===== config.mk =====
export PLATFORM = ihp-sg13g2
export DESIGN_NAME = axi_arb_lru
export DESIGN_NICKNAME = d
export VERILOG_FILES = /design/src/rtl/axi_arb_lru.sv
export SDC_FILE = /design/constraint.sdc
export NUM_CORES = 1
export LEC_CHECK = 0
export BUFFER_PORTS_ARGS = -buffer_cell sg13g2_buf_4
export CAP_MARGIN = 20
export CELL_PAD_IN_SITES_DETAIL_PLACEMENT = 0
export CELL_PAD_IN_SITES_GLOBAL_PLACEMENT = 1
export CORE_MARGIN = 22
export CORE_UTILIZATION = 50
export CTS_CLUSTER_SIZE = 4
export DETAILED_ROUTE_END_ITERATION = 8
export PLACE_DENSITY = 0.89
export SLEW_MARGIN = 10
export SYNTH_ARGS = -nofsm -noshare
export SYNTH_HDL_FRONTEND = slang
export SYNTH_SLANG_ARGS = --single-unit

===== constraint.sdc =====
create_clock -name clk -period 11.89 [get_ports clk]
set_input_delay 0.5945 -clock clk [delete_from_list [all_inputs] [get_ports clk]]
set_output_delay 0.5945 -clock clk [all_outputs]
set_load 0.05 [all_outputs]

===== src/rtl/axi_arb_lru.sv =====
// rtl/axi_arb_lru.sv - registered burst-locking arbiter with fixed, round-robin or LRU ranking
module axi_arb_lru #(
    parameter int SENDER_NUM = 8,
    parameter int MODE       = 2,
    parameter int IDX_W      = $clog2(SENDER_NUM)
) (
    input  logic                        clk,
    input  logic                        rst,
    input  logic [SENDER_NUM-1:0]       req,
    input  logic                        hs,
    input  logic                        last,
    output logic [SENDER_NUM-1:0]       grant,
    output logic [IDX_W-1:0]            grant_idx,
    output logic                        grant_valid,
    output logic [SENDER_NUM*IDX_W-1:0] prio_rank
);

    typedef enum logic {IDLE, BUSY} state_t;

    state_t                              state, state_d;
    logic [SENDER_NUM-1:0][IDX_W-1:0]    rank_q, rank_d;
    logic [SENDER_NUM-1:0]               grant_d;
    logic [IDX_W-1:0]                    idx_d;
    logic [SENDER_NUM-1:0]               arb_req;
    logic [IDX_W-1:0]                    win_idx;
    logic [IDX_W-1:0]                    best_rank;
    logic [IDX_W-1:0]                    old_r;
    logic                                win_any;
    logic                                done;
    int                                  rr_t;

    assign done        = (state == BUSY) && hs && last;
    assign grant_valid = (state == BUSY);
    assign prio_rank   = rank_q;

    always_comb begin
        rank_d = rank_q;
        old_r  = rank_q[grant_idx];
        rr_t   = 0;
        if (done) begin
            if (MODE == 1) begin
                // Sender k+1 becomes rank 0; kept within 0..N-1 without a modulo operator
                for (int i = 0; i < SENDER_NUM; i++) begin
                    rr_t = i + SENDER_NUM - 1 - int'(grant_idx);
                    if (rr_t >= SENDER_NUM) rr_t = rr_t - SENDER_NUM;
                    rank_d[i] = IDX_W'(rr_t);
                end
            end else if (MODE == 2) begin
                for (int i = 0; i < SENDER_NUM; i++) begin
                    if (IDX_W'(i) == grant_idx)
                        rank_d[i] = IDX_W'(SENDER_NUM - 1);
                    else if (rank_q[i] > old_r)
                        rank_d[i] = rank_q[i] - IDX_W'(1);
                end
            end
        end
    end

    // The completing sender is masked out so it cannot be re-granted back-to-back
    assign arb_req = (state == BUSY) ? (req & ~grant) : req;

    always_comb begin
        win_any   = 1'b0;
        win_idx   = '0;
        best_rank = '0;
        for (int i = 0; i < SENDER_NUM; i++) begin
            if (arb_req[i] && (!win_any || rank_d[i] < best_rank)) begin
                win_any   = 1'b1;
                win_idx   = IDX_W'(i);
                best_rank = rank_d[i];
            end
        end
    end

    always_comb begin
        state_d = state;
        grant_d = grant;
        idx_d   = grant_idx;
        case (state)
            IDLE: begin
                if (win_any) begin
                    state_d = BUSY;
                    grant_d = SENDER_NUM'(1) << win_idx;
                    idx_d   = win_idx;
                end
            end
            BUSY: begin
                if (done) begin
                    if (win_any) begin
                        grant_d = SENDER_NUM'(1) << win_idx;
                        idx_d   = win_idx;
                    end else begin
                        state_d = IDLE;
                        grant_d = '0;
                        idx_d   = '0;
                    end
                end
            end
            default: begin
                state_d = IDLE;
                grant_d = '0;
                idx_d   = '0;
            end
        endcase
    end

    always_ff @(posedge clk) begin
        if (rst) begin
            state     <= IDLE;
            grant     <= '0;
            grant_idx <= '0;
            for (int i = 0; i < SENDER_NUM; i++) rank_q[i] <= IDX_W'(i);
        end else begin
            state     <= state_d;
            grant     <= grant_d;
            grant_idx <= idx_d;
            rank_q    <= rank_d;
        end
    end

endmodule


===== ihp-sg13g2_excerpts/config.mk =====
# Excerpt of ihp-sg13g2/config.mk
# The design's config.mk overrides what is set with ?=.
export DONT_USE_CELLS += \
sg13g2_lgcp_1 \
sg13g2_sighold \
sg13g2_slgcp_1 \
sg13g2_dfrbp_2
export IO_PLACER_V ?= Metal2
export IO_PLACER_H ?= Metal3
export MIN_ROUTING_LAYER    ?= Metal2
export MAX_ROUTING_LAYER    ?= Metal5

===== ihp-sg13g2_excerpts/tech.lef =====
# Excerpt of ihp-sg13g2/lef/sg13g2_tech.lef
LAYER Metal1
  TYPE ROUTING ;
  DIRECTION HORIZONTAL ;
  PITCH 0.42 ;
  WIDTH 0.16 ;
END Metal1
LAYER Metal2
  TYPE ROUTING ;
  DIRECTION VERTICAL ;
  PITCH 0.48 ;
  WIDTH 0.20 ;
END Metal2
LAYER Metal3
  TYPE ROUTING ;
  DIRECTION HORIZONTAL ;
  PITCH 0.42 ;
  WIDTH 0.20 ;
END Metal3
LAYER Metal4
  TYPE ROUTING ;
  DIRECTION VERTICAL ;
  PITCH 0.48 ;
  WIDTH 0.20 ;
END Metal4
LAYER Metal5
  TYPE ROUTING ;
  DIRECTION HORIZONTAL ;
  PITCH 0.42 ;
  WIDTH 0.20 ;
END Metal5
# Excerpt of ihp-sg13g2/lef/sg13g2_stdcell.lef
SITE CoreSite
  CLASS CORE ;
  SIZE 0.48 BY 3.78 ;
END CoreSite

===== ihp-sg13g2_excerpts/setRC.tcl =====
# Excerpt of ihp-sg13g2/setRC.tcl
# Resistance in kohm and capacitance in pF, per um of wire. Final timing uses extracted values instead.
set_layer_rc -layer Metal2 -resistance 2.53519E-03 -capacitance 1.69121E-04
set_layer_rc -layer Metal3 -resistance 1.54329E-03 -capacitance 1.82832E-04
set_layer_rc -layer Metal4 -resistance 6.31424E-04 -capacitance 1.66454E-04
set_layer_rc -layer Metal5 -resistance 6.84051E-04 -capacitance 8.57431E-05
set_wire_rc -signal -resistance 2.07259E-03 -capacitance 1.73072E-04
set_wire_rc -clock -resistance 2.48603E-03 -capacitance 1.44812E-04

===== ihp-sg13g2_excerpts/cells.lib =====
/* Parts of the Liberty data used for synthesis and timing (excerpt, values as in the source).
   Cells: for some kinds of gate, the type with the most instances after synthesis of run 1. It also
   covers part of the worst setup path after synthesis of run 1. Some of that path's arcs have their
   delay table, with only the index points near the path's slews and loads. Everything else is left
   out. */
/* ihp-sg13g2/lib/sg13g2_stdcell_typ_1p20V_25C.lib */
library (sg13g2_stdcell_typ_1p20V_25C) {
  delay_model : table_lookup;
  capacitive_load_unit (1,pf);
  leakage_power_unit : "1pW";
  time_unit : "1ns";
  voltage_unit : "1V";
  nom_temperature : 25;
  nom_voltage : 1.2;
  operating_conditions (sg13g2_stdcell_typ_1p20V_25C) {
    process : 1;
    temperature : 25;
    voltage : 1.2;
  }
  lu_table_template (TIMING_DELAY_7x7ds1) {
    variable_1 : input_net_transition;
    variable_2 : total_output_net_capacitance;
  }
  cell (sg13g2_a21oi_1) {
    area : 9.072;
    cell_leakage_power : 114.477;
    pin (Y) {
      direction : "output";
      function : "!((A1*A2)+B1)";
      timing () {
        related_pin : "A2";
        timing_sense : negative_unate;
        timing_type : combinational;
        cell_rise (TIMING_DELAY_7x7ds1) {
          index_1 ("0.0186, 0.0966");
          index_2 ("0.001, 0.0234, 0.039");
          values ( \
            "0.0549455, 0.186451, 0.276798", \
            "0.0831245, 0.219637, 0.310125" \
          );
        }
      }
    }
    pin (A1) {
      direction : "input";
      capacitance : 0.00301392;
      rise_capacitance : 0.00298592;
      fall_capacitance : 0.00304192;
    }
    pin (A2) {
      direction : "input";
      capacitance : 0.00304949;
      rise_capacitance : 0.00309582;
      fall_capacitance : 0.00300316;
    }
    pin (B1) {
      direction : "input";
      capacitance : 0.00287829;
      rise_capacitance : 0.0029488;
      fall_capacitance : 0.00280779;
    }
  }
  cell (sg13g2_and2_1) {
    area : 9.072;
    pin (X) {
      direction : "output";
      function : "(A*B)";
      timing () {
        related_pin : "A";
        timing_sense : positive_unate;
        timing_type : combinational;
        cell_fall (TIMING_DELAY_7x7ds1) {
          index_1 ("0.0186, 0.0966");
          index_2 ("0.001, 0.0234");
          values ( \
            "0.0563805, 0.112298", \
            "0.0899375, 0.147249" \
          );
        }
      }
    }
    pin (A) {
      direction : "input";
      capacitance : 0.00254256;
      rise_capacitance : 0.00254437;
      fall_capacitance : 0.00254074;
    }
    pin (B) {
      direction : "input";
      capacitance : 0.00253612;
      rise_capacitance : 0.0025895;
      fall_capacitance : 0.00248274;
    }
  }
  cell (sg13g2_buf_8) {
    area : 23.5872;
    pin (X) {
      direction : "output";
      function : "A";
      timing () {
        related_pin : "A";
        timing_sense : positive_unate;
        timing_type : combinational;
        cell_fall (TIMING_DELAY_7x7ds1) {
          index_1 ("0.0186, 0.0966");
          index_2 ("0.001, 0.1872, 0.312");
          values ( \
            "0.0630408, 0.128584, 0.164302", \
            "0.100198, 0.166951, 0.202729" \
          );
        }
      }
    }
    pin (A) {
      direction : "input";
      capacitance : 0.00856578;
      rise_capacitance : 0.00870885;
      fall_capacitance : 0.00842272;
    }
  }
  cell (sg13g2_dfrbpq_1) {
    area : 48.9888;
    cell_leakage_power : 510.516;
    pin (Q) {
      direction : "output";
      function : "IQ";
    }
    pin (CLK) {
      direction : "input";
      capacitance : 0.00276968;
      rise_capacitance : 0.00296935;
      fall_capacitance : 0.00253673;
    }
    pin (D) {
      direction : "input";
      capacitance : 0.00141962;
      rise_capacitance : 0.00140953;
      fall_capacitance : 0.00142972;
    }
    pin (RESET_B) {
      direction : "input";
      capacitance : 0.00508666;
      rise_capacitance : 0.00509659;
      fall_capacitance : 0.00507838;
    }
    ff (IQ,IQN) {
      clear : "RESET_B'";
      clocked_on : "CLK";
      next_state : "D";
    }
  }
  cell (sg13g2_mux4_1) {
    area : 38.1024;
    pin (X) {
      direction : "output";
      function : "(A0*(!S0*!S1))+(A1*(S0*!S1))+(A2*(!S0*S1))+(A3*(S0*S1))";
      timing () {
        related_pin : "A1";
        timing_sense : positive_unate;
        timing_type : combinational;
        cell_fall (TIMING_DELAY_7x7ds1) {
          index_1 ("0.0186, 0.0966");
          index_2 ("0.001, 0.0234");
          values ( \
            "0.161784, 0.241322", \
            "0.192336, 0.271941" \
          );
        }
      }
    }
    pin (A0) {
      direction : "input";
      capacitance : 0.0027824;
      rise_capacitance : 0.00282588;
      fall_capacitance : 0.00273892;
    }
    pin (A1) {
      direction : "input";
      capacitance : 0.00275974;
      rise_capacitance : 0.00280055;
      fall_capacitance : 0.00271894;
    }
    pin (A2) {
      direction : "input";
      capacitance : 0.00278105;
      rise_capacitance : 0.0028228;
      fall_capacitance : 0.0027393;
    }
    pin (A3) {
      direction : "input";
      capacitance : 0.00284281;
      rise_capacitance : 0.00288339;
      fall_capacitance : 0.00280222;
    }
    pin (S0) {
      direction : "input";
      capacitance : 0.00824878;
      rise_capacitance : 0.00983066;
      fall_capacitance : 0.0066669;
    }
    pin (S1) {
      direction : "input";
      capacitance : 0.00501805;
      rise_capacitance : 0.0050733;
      fall_capacitance : 0.0049628;
    }
  }
  cell (sg13g2_nand2_1) {
    area : 7.2576;
    cell_leakage_power : 81.2456;
    pin (Y) {
      direction : "output";
      function : "!(A*B)";
    }
    pin (A) {
      direction : "input";
      capacitance : 0.00288593;
      rise_capacitance : 0.00292764;
      fall_capacitance : 0.00284422;
    }
    pin (B) {
      direction : "input";
      capacitance : 0.00297812;
      rise_capacitance : 0.00309603;
      fall_capacitance : 0.0028602;
    }
  }
  cell (sg13g2_nand3b_1) {
    area : 12.7008;
    pin (Y) {
      direction : "output";
      function : "!(!A_N*B*C)";
      timing () {
        related_pin : "B";
        timing_sense : negative_unate;
        timing_type : combinational;
        cell_fall (TIMING_DELAY_7x7ds1) {
          index_1 ("0.0186, 0.0966");
          index_2 ("0.001, 0.0234");
          values ( \
            "0.0562315, 0.19242", \
            "0.0810279, 0.225939" \
          );
        }
      }
    }
    pin (A_N) {
      direction : "input";
      capacitance : 0.00222256;
      rise_capacitance : 0.00225252;
      fall_capacitance : 0.00219259;
    }
    pin (B) {
      direction : "input";
      capacitance : 0.00297309;
      rise_capacitance : 0.00307879;
      fall_capacitance : 0.00286738;
    }
    pin (C) {
      direction : "input";
      capacitance : 0.00298984;
      rise_capacitance : 0.00311115;
      fall_capacitance : 0.00286853;
    }
  }
  cell (sg13g2_nor2_1) {
    area : 7.2576;
    cell_leakage_power : 82.9235;
    pin (Y) {
      direction : "output";
      function : "!(A+B)";
    }
    pin (A) {
      direction : "input";
      capacitance : 0.00304068;
      rise_capacitance : 0.00301218;
      fall_capacitance : 0.00306918;
    }
    pin (B) {
      direction : "input";
      capacitance : 0.00291906;
      rise_capacitance : 0.00299277;
      fall_capacitance : 0.00284534;
    }
  }
  cell (sg13g2_o21ai_1) {
    area : 9.072;
    cell_leakage_power : 126.64;
    pin (Y) {
      direction : "output";
      function : "!((A1+A2)*B1)";
      timing () {
        related_pin : "A2";
        timing_sense : negative_unate;
        timing_type : combinational;
        cell_rise (TIMING_DELAY_7x7ds1) {
          index_1 ("0.0186, 0.0966, 0.174");
          index_2 ("0.001, 0.0234");
          values ( \
            "0.0584838, 0.216364", \
            "0.0878974, 0.251992", \
            "0.108542, 0.286795" \
          );
        }
      }
    }
    pin (A1) {
      direction : "input";
      capacitance : 0.00337155;
      rise_capacitance : 0.00346418;
      fall_capacitance : 0.00327892;
    }
    pin (A2) {
      direction : "input";
      capacitance : 0.0033406;
      rise_capacitance : 0.00352754;
      fall_capacitance : 0.00315366;
    }
    pin (B1) {
      direction : "input";
      capacitance : 0.00320963;
      rise_capacitance : 0.00329962;
      fall_capacitance : 0.00311964;
    }
  }
  cell (sg13g2_or4_1) {
    area : 14.5152;
    pin (X) {
      direction : "output";
      function : "(A+B+C+D)";
      timing () {
        related_pin : "C";
        timing_sense : positive_unate;
        timing_type : combinational;
        cell_fall (TIMING_DELAY_7x7ds1) {
          index_1 ("0.0186, 0.0966");
          index_2 ("0.001, 0.0234");
          values ( \
            "0.166238, 0.252877", \
            "0.191865, 0.279143" \
          );
        }
      }
    }
    pin (A) {
      direction : "input";
      capacitance : 0.00258785;
      rise_capacitance : 0.00260102;
      fall_capacitance : 0.00257468;
    }
    pin (B) {
      direction : "input";
      capacitance : 0.00249715;
      rise_capacitance : 0.00253225;
      fall_capacitance : 0.00246206;
    }
    pin (C) {
      direction : "input";
      capacitance : 0.00246439;
      rise_capacitance : 0.00251537;
      fall_capacitance : 0.00241342;
    }
    pin (D) {
      direction : "input";
      capacitance : 0.00238229;
      rise_capacitance : 0.00248657;
      fall_capacitance : 0.00227801;
    }
  }
}

After elaboration in Yosys (flattened, before gate mapping)
Index checks and enable logic that the tools add are counted.
{"block": "totals", "output_inout_bits": 36, "inputBits": 12, "reg_bits": 36}
{"block": "classes", "bitwise": 3, "n_reduce_logical": 25, "addsub": 8, "n_eq_ne": 9, "n_lt_le_gt_ge": 16, "shift": 1, "n_mux": 53}
{"operator": "$mux 3", "count": 33}
{"operator": "$mux 8", "count": 4}
{"operator": "$gt 3x3->1", "count": 8}
{"operator": "$mux 24", "count": 1}
{"operator": "$sub 3x1->3 const B", "count": 8}
{"operator": "$lt 3x3->1", "count": 7}
{"operator": "$pmux 8 s2", "count": 1}
{"operator": "$eq 3x3->1 const A", "count": 4}
{"operator": "$mux 1", "count": 11}
{"operator": "$bmux 3 s3", "count": 1}
{"operator": "$logic_and 1x1->1", "count": 9}
{"operator": "$and 8x8->8", "count": 1}
{"operator": "$not 8->8", "count": 1}
{"operator": "$shl 1x3->8 const A", "count": 1}
{"operator": "$logic_not 1->1", "count": 7}
{"operator": "$logic_or 1x1->1", "count": 7}
{"operator": "$eq 2x3->1 const A", "count": 2}
{"operator": "$pmux 3 s2", "count": 1}
{"operator": "$lt 3x4->1 const B", "count": 1}
{"operator": "$eq 1x3->1 const A", "count": 1}
{"operator": "$logic_not 3->1", "count": 1}
{"operator": "$ne 2x1->1 const B", "count": 1}
{"operator": "$ne 2x2->1 const B", "count": 1}
{"operator": "$pmux 1 s2", "count": 1}
{"operator": "other kinds (2)", "count": 2}

Longest topological paths before layout
Gate-level depths: netlist of run 1.
{"block": "logic_depth", "ltp_word": 39, "depth_mapped": 31, "depth_no_buf": 21}

Worst setup path before layout of run 1
OpenSTA, ideal clock, no wires.
{"block": "synth_path", "path_kind": "register to register", "start": "register grant_idx[2]", "end": "register grant[4]", "stages_incl_launch_ff": 30, "required_time_ns": 11.764, "path_buffers": 8, "arrival_ns": 3.804, "path_slack_ns": 7.960, "cell_sequence": "dfrbpq_1 -> buf_16 -> mux2_2 -> mux4_1 -> and2_1 -> buf_8 -> a21oi_2 -> a21oi_1 -> a221oi_1 -> buf_4 -> nand3b_1 -> buf_2 -> and2_1 -> nor4_1 -> nor3_1 -> a221oi_1 -> buf_4 -> a21oi_2 -> a221oi_1 -> buf_4 -> mux2_2 -> o21ai_1 -> a21o_1 -> and3_1 -> buf_8 -> nand4_1 -> and4_1 -> buf_8 -> or4_1 -> a21oi_1"}
{"block": "synth_via", "elab_chain_len": 39, "word_cells_on_any_way": 90, "cone_classes": "order compare (15); eq/ne (8); shift (1); mux (44); reduce/logical (22)"}
{"element": "start, declared", "line_no": "13", "text": "output logic [IDX_W-1:0] grant_idx,"}
{"element": "start signal, assigned", "line_no": "116", "text": "grant_idx <= idx_d;"}
{"element": "$bmux 3 s3", "line_no": "38", "text": "old_r = rank_q[grant_idx];"}
{"element": "$mux 3 (not written as such)", "line_no": "38"}
{"element": "$gt 3x3->1", "line_no": "52", "text": "else if (rank_q[i] > old_r)"}
{"element": "$mux 3", "line_no": "52"}
{"element": "$mux 3", "line_no": "50", "text": "if (IDX_W'(i) == grant_idx)"}
{"element": "$mux 24 (*)", "line_no": "40", "text": "if (done) begin"}
{"element": "$mux 3", "line_no": "67", "text": "if (arb_req[i] && (!win_any || rank_d[i] < best_rank)) begin"}
{"element": "$lt 3x3->1", "line_no": "67"}
{"element": "[23 not listed]"}
{"element": "$lt 3x3->1 / $logic_not 1->1 (equally long branches)", "line_no": "67"}
{"element": "$logic_or 1x1->1", "line_no": "67"}
{"element": "$logic_and 1x1->1", "line_no": "67"}
{"element": "$mux 3", "line_no": "67"}
{"element": "$shl 1x3->8", "line_no": "83, 90"}
{"element": "$mux 8", "line_no": "89", "text": "if (win_any) begin"}
{"element": "$mux 8", "line_no": "88", "text": "if (done) begin"}
{"element": "$pmux 8 s2", "line_no": "79", "text": "case (state)"}
{"element": "end signal, assigned", "line_no": "115", "text": "grant <= grant_d;"}
{"element": "end, declared", "line_no": "12", "text": "output logic [SENDER_NUM-1:0] grant,"}
Every way passes the cells marked *; elsewhere a longest branch is shown, timed or not. The select of a mux whose other input is x is not followed.
A chain may end at the register's enable or synchronous reset.

Final worst setup path of run 1
{"block": "layout_path", "start": "register grant_idx[2]", "end": "register grant[1]"}
Same word-level chain as after synthesis.

The excerpt's cells in the synthesized netlist of run 1
{"cell": "nand2_1", "count": 65, "total_area_um2": 471.7}
{"cell": "nor2_1", "count": 61, "total_area_um2": 442.7}
{"cell": "o21ai_1", "count": 50, "total_area_um2": 453.6}
{"cell": "dfrbpq_1", "count": 36, "total_area_um2": 1763.6}
{"cell": "a21oi_1", "count": 34, "total_area_um2": 308.4}
{"cell": "and2_1", "count": 22, "total_area_um2": 199.6}
{"cell": "buf_8", "count": 19, "total_area_um2": 448.2}
{"cell": "nand3b_1", "count": 6, "total_area_um2": 76.2}
{"cell": "or4_1", "count": 4, "total_area_um2": 58.1}
{"cell": "mux4_1", "count": 1, "total_area_um2": 38.1}
{"cell": "other types (34)", "count": 314, "total_area_um2": 3610.0}
{"cell": "total", "count": 612, "total_area_um2": 7870.2}

Slew, load and delay along the worst setup path after synthesis of run 1
OpenSTA, ideal clock, no wires.
{"block": "synth_launch", "path_kind": "register to register", "launch_clock_arrival_ns": 0.0000}
{"cell": "dfrbpq_1", "pins": "CLK->Q", "edges": "rise->rise", "input_slew_ns": 0.0000, "output_load_pF": 0.0673, "arc_delay_ns": 0.3347, "out_arrival_ns": 0.3347}
{"cell": "buf_16", "pins": "A->X", "edges": "rise->rise", "input_slew_ns": 0.2792, "output_load_pF": 0.0484, "arc_delay_ns": 0.1522, "out_arrival_ns": 0.4869}
{"cell": "mux2_2", "pins": "S->X", "edges": "rise->fall", "input_slew_ns": 0.0378, "output_load_pF": 0.0027, "arc_delay_ns": 0.1711, "out_arrival_ns": 0.6581}
{"cell": "mux4_1", "pins": "A1->X", "edges": "fall->fall", "input_slew_ns": 0.0426, "output_load_pF": 0.0110, "arc_delay_ns": 0.2069, "out_arrival_ns": 0.8649}
{"cell": "and2_1", "pins": "A->X", "edges": "fall->fall", "input_slew_ns": 0.0631, "output_load_pF": 0.0084, "arc_delay_ns": 0.0943, "out_arrival_ns": 0.9592}
{"cell": "buf_8", "pins": "A->X", "edges": "fall->fall", "input_slew_ns": 0.0375, "output_load_pF": 0.0141, "arc_delay_ns": 0.0767, "out_arrival_ns": 1.0359}
{"cell": "a21oi_2", "pins": "B1->Y", "edges": "fall->rise", "input_slew_ns": 0.0216, "output_load_pF": 0.0212, "arc_delay_ns": 0.1017, "out_arrival_ns": 1.1376}
{"cell": "a21oi_1", "pins": "A2->Y", "edges": "rise->fall", "input_slew_ns": 0.1129, "output_load_pF": 0.0030, "arc_delay_ns": 0.0858, "out_arrival_ns": 1.2234}
{"cell": "a221oi_1", "pins": "A2->Y", "edges": "fall->rise", "input_slew_ns": 0.0484, "output_load_pF": 0.0039, "arc_delay_ns": 0.1557, "out_arrival_ns": 1.3791}
{"cell": "buf_4", "pins": "A->X", "edges": "rise->rise", "input_slew_ns": 0.1204, "output_load_pF": 0.0183, "arc_delay_ns": 0.1361, "out_arrival_ns": 1.5152}
{"cell": "nand3b_1", "pins": "B->Y", "edges": "rise->fall", "input_slew_ns": 0.0398, "output_load_pF": 0.0026, "arc_delay_ns": 0.0727, "out_arrival_ns": 1.5880}
{"cell": "buf_2", "pins": "A->X", "edges": "fall->fall", "input_slew_ns": 0.0528, "output_load_pF": 0.0144, "arc_delay_ns": 0.0951, "out_arrival_ns": 1.6830}
{"cell": "[6 not listed]"}
{"cell": "a221oi_1", "pins": "A2->Y", "edges": "fall->rise", "input_slew_ns": 0.0476, "output_load_pF": 0.0039, "arc_delay_ns": 0.1554, "out_arrival_ns": 2.5505}
{"cell": "buf_4", "pins": "A->X", "edges": "rise->rise", "input_slew_ns": 0.1180, "output_load_pF": 0.0216, "arc_delay_ns": 0.1379, "out_arrival_ns": 2.6884}
{"cell": "mux2_2", "pins": "S->X", "edges": "rise->fall", "input_slew_ns": 0.0426, "output_load_pF": 0.0054, "arc_delay_ns": 0.1777, "out_arrival_ns": 2.8661}
{"cell": "o21ai_1", "pins": "A2->Y", "edges": "fall->rise", "input_slew_ns": 0.0406, "output_load_pF": 0.0027, "arc_delay_ns": 0.0790, "out_arrival_ns": 2.9451}
{"cell": "a21o_1", "pins": "A1->X", "edges": "rise->rise", "input_slew_ns": 0.0673, "output_load_pF": 0.0026, "arc_delay_ns": 0.1082, "out_arrival_ns": 3.0532}
{"cell": "and3_1", "pins": "C->X", "edges": "rise->rise", "input_slew_ns": 0.0278, "output_load_pF": 0.0087, "arc_delay_ns": 0.1323, "out_arrival_ns": 3.1856}
{"cell": "buf_8", "pins": "A->X", "edges": "rise->rise", "input_slew_ns": 0.0545, "output_load_pF": 0.0260, "arc_delay_ns": 0.0831, "out_arrival_ns": 3.2687}
{"cell": "nand4_1", "pins": "D->Y", "edges": "rise->fall", "input_slew_ns": 0.0280, "output_load_pF": 0.0025, "arc_delay_ns": 0.0977, "out_arrival_ns": 3.3664}
{"cell": "and4_1", "pins": "B->X", "edges": "fall->fall", "input_slew_ns": 0.0728, "output_load_pF": 0.0084, "arc_delay_ns": 0.1145, "out_arrival_ns": 3.4809}
{"cell": "buf_8", "pins": "A->X", "edges": "fall->fall", "input_slew_ns": 0.0401, "output_load_pF": 0.0224, "arc_delay_ns": 0.0808, "out_arrival_ns": 3.5617}
{"cell": "or4_1", "pins": "C->X", "edges": "fall->fall", "input_slew_ns": 0.0247, "output_load_pF": 0.0030, "arc_delay_ns": 0.1760, "out_arrival_ns": 3.7377}
{"cell": "a21oi_1", "pins": "A2->Y", "edges": "fall->rise", "input_slew_ns": 0.0421, "output_load_pF": 0.0014, "arc_delay_ns": 0.0659, "out_arrival_ns": 3.8036}
{"block": "synth_capture", "arrival_ns": 3.8036, "required_time_ns": 11.7640, "path_slack_ns": 7.9604}

==> impl_metrics.tcl, run 1 <==
set metrics [dict create \
    metal3_usage 0.128 \
    gr-usage-metal2 0.227 \
    die-height_um 169 \
    synth_warnings 1 \
    seq_area_frac_synth 0.224 \
    critPathKind "flip-flop to flip-flop" \
    hold_class "flip-flop to flip-flop" \
    grt_setup_unrepaired "false" \
    yosys-top-cells-area "dfrbpq_1 (22%), nand2_1 (6.0%), o21ai_1 (5.8%), buf_8 (5.7%), nor2_1 (5.6%)" \
    finalWeightedCongestion 0.510 \
    worst-path-stages 24 \
    first_pass_iters 5 \
    clkLatencyLatePin_ns 0.23 \
    crit_fanout 8 \
    cp.required_ns 12.00 \
    core_um2 15600 \
    cts_tree "built" \
    hold_buffers 0 \
    gr-total-overflow 0 \
    grt_pass1_wl_um 28700 \
    antenna_found_initial 0 \
    path_clk_slew_ns 0.05 \
    numPortBuffers 47 \
    endpoint_kind "flip-flop" \
    ioPinCount 48 \
    critPathTopFamily "compound AO/OA/AOI/OAI gates" \
    antenna_cells 0 \
    grt_pass1_vias 4395 \
    tap-cell-count 0 \
    dr_wl_metal4_um 1060 \
    critPathBufInv 3 \
    drt_wl_total_um 18700 \
    cts_max_path_buffers 2 \
    cts_buffers 9 \
    postCtsResizedCells 0 \
    wl_per_cell_um 27.1 \
    drv_fanout 0 \
    cts-root-buf "buf_4" \
    metal4_usage 0.00286 \
    pre_cts_slack_ns 6.72 \
    vias 4625 \
    area_growth_pct 5.74 \
    fin_ws_ns 6.62 \
    finClkSkew_ns 0.00795 \
    ant_nets 0 \
    reg2reg_depth 24 \
    grt_use_total 0.0863 \
    finalSetupTns_ns 0 \
    slew_viol_final 0 \
    period_needed_ns 5.27 \
    clock_sink_count 36 \
    whs_ns 0.318 \
    leakage_nw 484 \
    power-per-cell-area_nw_per_um2 63.2 \
    whs_path_depth 2 \
    synth_area_um2 7870 \
    total_power_mw 0.526 \
    fp-row-count 33 \
    die_area_um2 28700 \
    synth_ff_type "dfrbpq_1" \
    cts.htree.levels 3 \
    cts_setup_buffers 0 \
    ys_types 44 \
    maxSlewHeadroom 0.787 \
    fin_crit_sh 0.444 \
    vias_per_cell 6.71 \
    synth_common_cells "nand2_1 (65), nor2_1 (61), o21ai_1 (50), dfrbpq_1 (36), a21oi_1 (34)" \
    first_iter_violations 288 \
    drive_above_1_share 0.142 \
    syn_avg_cell_area_um2 12.9 \
    fp.dieW_um 169 \
    grt_max_degree 9 \
    drc 0 \
    busiest_layer "Metal2" \
    max-cap-violations 0 \
    worstPathCellList "buf_1 > buf_1 > mux2_2 > nor2_2 > nor4_2 > buf_1 > mux2_1 > nand4_1 > and2_1 > a221oi_1 > a22oi_1 > o21ai_1 > nand4_1 > a221oi_1 > a21oi_2 > a221oi_1 > mux2_2 > nand2b_1 > o21ai_1 > and3_1 > nand4_1 > and4_1 > nor4_2 > a21o_1" \
    metal2_length_um 9690 \
    worstMarginPinSlew_ns 0.534 \
    cp_slowest_cell "a221oi_1" \
    status "completed" \
    place_hpwl_um 15100 \
    setup_violations 0 \
    cp-start-kind "flip-flop" \
    peakVddDrop_v 0.00108 \
    synth_largest_area_cell "dfrbpq_1" \
    nets 699 \
    cpPeakStageDelay_ns 0.51 \
    ys_ff_latch 36 \
    fmax_ghz 0.190 \
    yosysTopAreaCellShare 0.224 \
    yosysMostFrequentCell "nand2_1" \
    syn-instance-count 612 \
    arrival_ns 5.39 \
    dr_wl_metal3_um 7900 \
    initial_core_util 0.504 \
    hold_viol 0 \
]
## tightest hold or removal path: stages, from the launching register on
cell and delay [ns]:
dfrbpq_1 0.20, nand2_1 0.04, o21ai_1 0.04
## sequential cells by signal, indices dropped and copies added, names as in the netlist
name and count:
prio_rank 24, grant 8, grant_valid 1, grant_idx 3
## power by group
| group | switching [mW] | internal (mW) |
|---|---|---|
| Combinational | 0.175 | 0.0987 |
| Sequential | 0.0133 | 0.175 |
| Clock | 0.0348 | 0.0289 |
## cells in the final DEF, fill, tap and decap left out, drive strengths merged, types with 4 or more instances in the layout
cell / Yosys / routed
buf: 48 / 86
nand2: 67 / 67
nor2: 65 / 65
o21ai: 50 / 50
a21oi: 43 / 43
dfrbpq: 36 / 36
tiehi: 1 / 36
inv: 30 / 34
nand3: 27 / 27
a221oi: 26 / 26
nor3: 26 / 26
nand2b: 22 / 22
and2: 22 / 22
a21o: 21 / 21
or2: 18 / 18
a22oi: 17 / 17
and3: 14 / 14
mux2: 14 / 14
nor4: 13 / 13
nand4: 12 / 12
nor2b: 12 / 12
or3: 9 / 9
nand3b: 6 / 6
or4: 5 / 5
xnor2: 4 / 4
## final cells by class
cell class	count	area, µm²
Timing Repair Buffer	77	900
Multi-Input combinational cell	497	5080
Fill cell	965	7300
Clock inverter	4	21.8
Sequential cell	36	1760
Clock buffer	9	131
Tie cell	36	261
Inverter	30	165
## per-layer routing
layer,part of all wire,vias up
Metal3,0.42,201
Metal5,0.0025,-
Metal1,-,2310
Metal4,0.057,9
Metal2,0.52,2105
## worst paths after layout
kind / start / endpoint / slack, ns
worst max-delay path: grant_idx[2]$_SDFFE_PP0P_ / grant[1]$_SDFFE_PP0P_ / 6.62
worst min-delay path: grant[5]$_SDFFE_PP0P_ / grant[5]$_SDFFE_PP0P_ / 0.32
worst max register to register: grant_idx[2]$_SDFFE_PP0P_ / grant[1]$_SDFFE_PP0P_ / 6.62
worst min register to register: grant[5]$_SDFFE_PP0P_ / grant[5]$_SDFFE_PP0P_ / 0.32
## stage by stage
stage,cell area (µm²),util,instances
global placement,8170,0.523,676
finish,8320,0.533,689
global route,8320,0.533,689
detailed placement,8170,0.523,676
floorplan,8120,-,647
CTS,8320,0.533,689
## cell families (layout without fill, tap and decap cells)
logic type,after synthesis,count (layout),synth area share
flip-flops,36,36,0.224
AND/OR/NAND/NOR,320,320,0.379
buffers and inverters,78,120,0.130
XOR/XNOR,5,5,0.00922
AO/OA/AOI/OAI,157,157,0.219
multiplexers,15,15,0.0387
other,1,36,0.000922
No activity file was read; power rests on OpenSTA's default activity.
==> run 2, diff against run 1 <==
--- a/config.mk
+++ b/config.mk
@@ -5,15 +5,16 @@
 export SDC_FILE = /design/constraint.sdc
 export NUM_CORES = 1
 export LEC_CHECK = 0
+export ABC_AREA = 1
 export BUFFER_PORTS_ARGS = -buffer_cell sg13g2_buf_4
 export CAP_MARGIN = 20
 export CELL_PAD_IN_SITES_DETAIL_PLACEMENT = 0
 export CELL_PAD_IN_SITES_GLOBAL_PLACEMENT = 1
 export CORE_MARGIN = 22
-export CORE_UTILIZATION = 50
+export CORE_UTILIZATION = 40
 export CTS_CLUSTER_SIZE = 4
 export DETAILED_ROUTE_END_ITERATION = 8
-export PLACE_DENSITY = 0.89
+export PLACE_DENSITY = 0.81
 export SLEW_MARGIN = 10
 export SYNTH_ARGS = -nofsm -noshare
 export SYNTH_HDL_FRONTEND = slang
==> constraint.sdc (replaced) <==
create_clock -name clk -period 4.8 [get_ports clk]
set_input_delay 0.24 -clock clk [delete_from_list [all_inputs] [get_ports clk]]
set_output_delay 0.24 -clock clk [all_outputs]
set_load 0.05 [all_outputs]
==> impl_metrics.tcl, run 2 <==
set metrics [dict create \
    ys_ff_latch 36 \
    leakage_nw 475 \
    vias_per_cell 5.45 \
    drt_wl_total_um 14700 \
    fp.dieW_um 166 \
    yosysTopAreaCellShare 0.298 \
    largest_reg_flops 24 \
    reg2reg_to "grant[7]$_SDFFE_PP0P_" \
    ant_nets 0 \
    finClkSkew_ns 0.00567 \
    max-cap-violations 0 \
    timing.rr.start "grant_idx[1]$_SDFFE_PP0P_" \
    stdcell_count 680 \
    setup_violations 0 \
    worstMarginPinSlew_ns 0.335 \
    dp.cells 624 \
    ioPinCount 48 \
    slew_viol_final 0 \
    synth_largest_area_cell "dfrbpq_1" \
    pre_cts_slack_ns -0.161 \
    ys_types 25 \
    cts.htree.levels 3 \
    synthXorXnorAreaFrac 0 \
    vias 3704 \
    grt_pass1_vias 3488 \
    reg2reg_slack_ns 0.12 \
    numPortBuffers 47 \
    peakVddDrop_v 0.00249 \
    core_um2 14700 \
    fin_crit_sh 0.975 \
    worstHoldStart "rst" \
    die-height_um 166 \
    finalInstanceArea_um2 7630 \
    drv_fanout 0 \
    fin_ws_ns 0.120 \
    hold_class "input pin to flip-flop" \
    first_pass_iters 4 \
    fmax_ghz 0.214 \
    fp-row-count 32 \
    path_clk_slew_ns 0.04 \
    grt_use_total 0.0700 \
    antenna_found_initial 0 \
    muxShareOfSynthArea 0 \
    synth_ff_type "dfrbpq_1" \
    syn-instance-count 537 \
    postPlaceCellArea_um2 6850 \
    critPathKind "flip-flop to flip-flop" \
    cts_buffers 9 \
    finalSetupTns_ns 0 \
    reg2reg_depth 63 \
    endpoint_kind "flip-flop" \
    synth_common_cells "nand2_1 (111), nor2_1 (74), inv_1 (69), nand3_1 (61), nand2_2 (48)" \
    hold_buffers 0 \
    yosysMostFrequentCell "nand2_1" \
    cts-root-buf "buf_4" \
    first_iter_violations 239 \
    place_hpwl_um 11500 \
    cp-start-kind "flip-flop" \
    cp.required_ns 4.92 \
    maxSlewHeadroom 0.866 \
    critPathTopFamily "simple AND/OR/NAND/NOR gates" \
    hold_viol 0 \
    die_area_um2 27400 \
    syn_avg_cell_area_um2 11.0 \
    dr_wl_metal3_um 6360 \
    crit_fanout 7 \
    synth_area_um2 5920 \
    seq_area_frac_synth 0.298 \
    drive_above_1_share 0.303 \
    yosys-top-cells-area "dfrbpq_1 (30%), nand2_1 (14%), nand3_1 (9.3%), nor2_1 (9.1%), nand2_2 (8.8%)" \
    critPathBufInv 3 \
    layout_common_cells "nand2_1 (81), nand2_2 (78), inv_1 (73), nand3_1 (61), buf_4 (56)" \
    drc 0 \
    arrival_ns 4.80 \
    power-per-cell-area_nw_per_um2 120 \
    nets 690 \
    initial_core_util 0.403 \
    metal2_length_um 7750 \
    cpPeakStageDelay_ns 0.24 \
    hold_end "prio_rank[1]$_SDFF_PP0_" \
    whs_path_depth 2 \
    postLayoutCoreUtil 0.519 \
    synth_compound_area_frac 0.104 \
    grt_setup_unrepaired "true" \
    clkLatencyLatePin_ns 0.23 \
    layout_commonest_cell "nand2_1" \
    status "completed" \
    worst-path-stages 63 \
    cts_tree "built" \
    synth-simple-area-share 0.503 \
    area_growth_pct 28.8 \
    grt_pass1_wl_um 22400 \
    wl_per_cell_um 21.7 \
    cp_slowest_cell "dfrbpq_2" \
    grt_max_degree 9 \
    tap-cell-count 0 \
    dr_wl_metal4_um 620 \
    gr-total-overflow 0 \
    clock_sink_count 36 \
    antenna_cells 0 \
    finalWeightedCongestion 0.510 \
    cts_max_path_buffers 2 \
    period_needed_ns 4.68 \
    synth_comb_area_leader "simple AND/OR/NAND/NOR gates" \
    crit_path_frequent_cell "nand2_2" \
    synth_warnings 1 \
]
run 2: changes by cell type after synthesis, sizes merged, moves of 16 or more:
cell	previous run	this run
nand2	67	159
inv	30	76
o21ai	50	10
buf	48	11
nand3	27	61
nor2	65	94
a221oi	26	0
and2	22	2
a21o	21	2
or2	18	0
nand2b	22	6
run 2: kinds of logic after synthesis:
group,count (synthesis)
AOI/OAI and AO/OA,62
buffers and inverters,87
DFF,36
other,1
and+or+nand+nor,351
run 2: worst max path at each step:
stage                                      to  slack, ns                      start
floorplan               grant[0]$_SDFFE_PP0P_       0.56  grant_idx[1]$_SDFFE_PP0P_
global placement    grant_idx[0]$_SDFFE_PP0P_      0.005  grant_idx[1]$_SDFFE_PP0P_
detailed placement  grant_idx[0]$_SDFFE_PP0P_      -0.16  grant_idx[0]$_SDFFE_PP0P_
CTS                 grant_idx[0]$_SDFFE_PP0P_       0.05  grant_idx[0]$_SDFFE_PP0P_
global route            grant[7]$_SDFFE_PP0P_      -0.28  grant_idx[0]$_SDFFE_PP0P_
finish                  grant[7]$_SDFFE_PP0P_       0.12  grant_idx[1]$_SDFFE_PP0P_
run 2: through the flow:
step / power, mW / hold slack (ns)
after global routing: 0.971 / 0.164
after detailed placement: 0.723 / 0.320
after floorplan: 0.645 / 0.293
final: 0.918 / 0.179
after CTS: 0.875 / 0.166
after global placement: 0.719 / 0.319
run 2: report_power, final:
group          internal, mW  switching [mW]
logic                 0.122           0.212
registers             0.418          0.0176
clock network        0.0713          0.0769
total                 0.612           0.306
run 2: area by class of cell:
cell class / instances / area, µm²
timing repair buffer: 106 / 1180
clock buffer: 9 / 131
sequential: 36 / 1770
inverter: 76 / 441
fill: 929 / 7060
tie: 36 / 261
multi-input combinational: 413 / 3820
clock inverter: 4 / 21.8
run 2: metal layers:
metal / global-route usage / up-vias / share of wire
Metal2: 0.181 / 1616 / 0.53
Metal3: 0.107 / 119 / 0.43
Metal1: - / 1969 / -
Metal5: 0 / - / 0
Metal4: 0.00114 / 0 / 0.042
run 2: repair_timing:
item	in CTS	in global routing
setup buffers	1	42
pin swaps	0	35
endpoints found under the setup margin	11	12
endpoints found under the hold margin	0	0
resized for setup	3	72
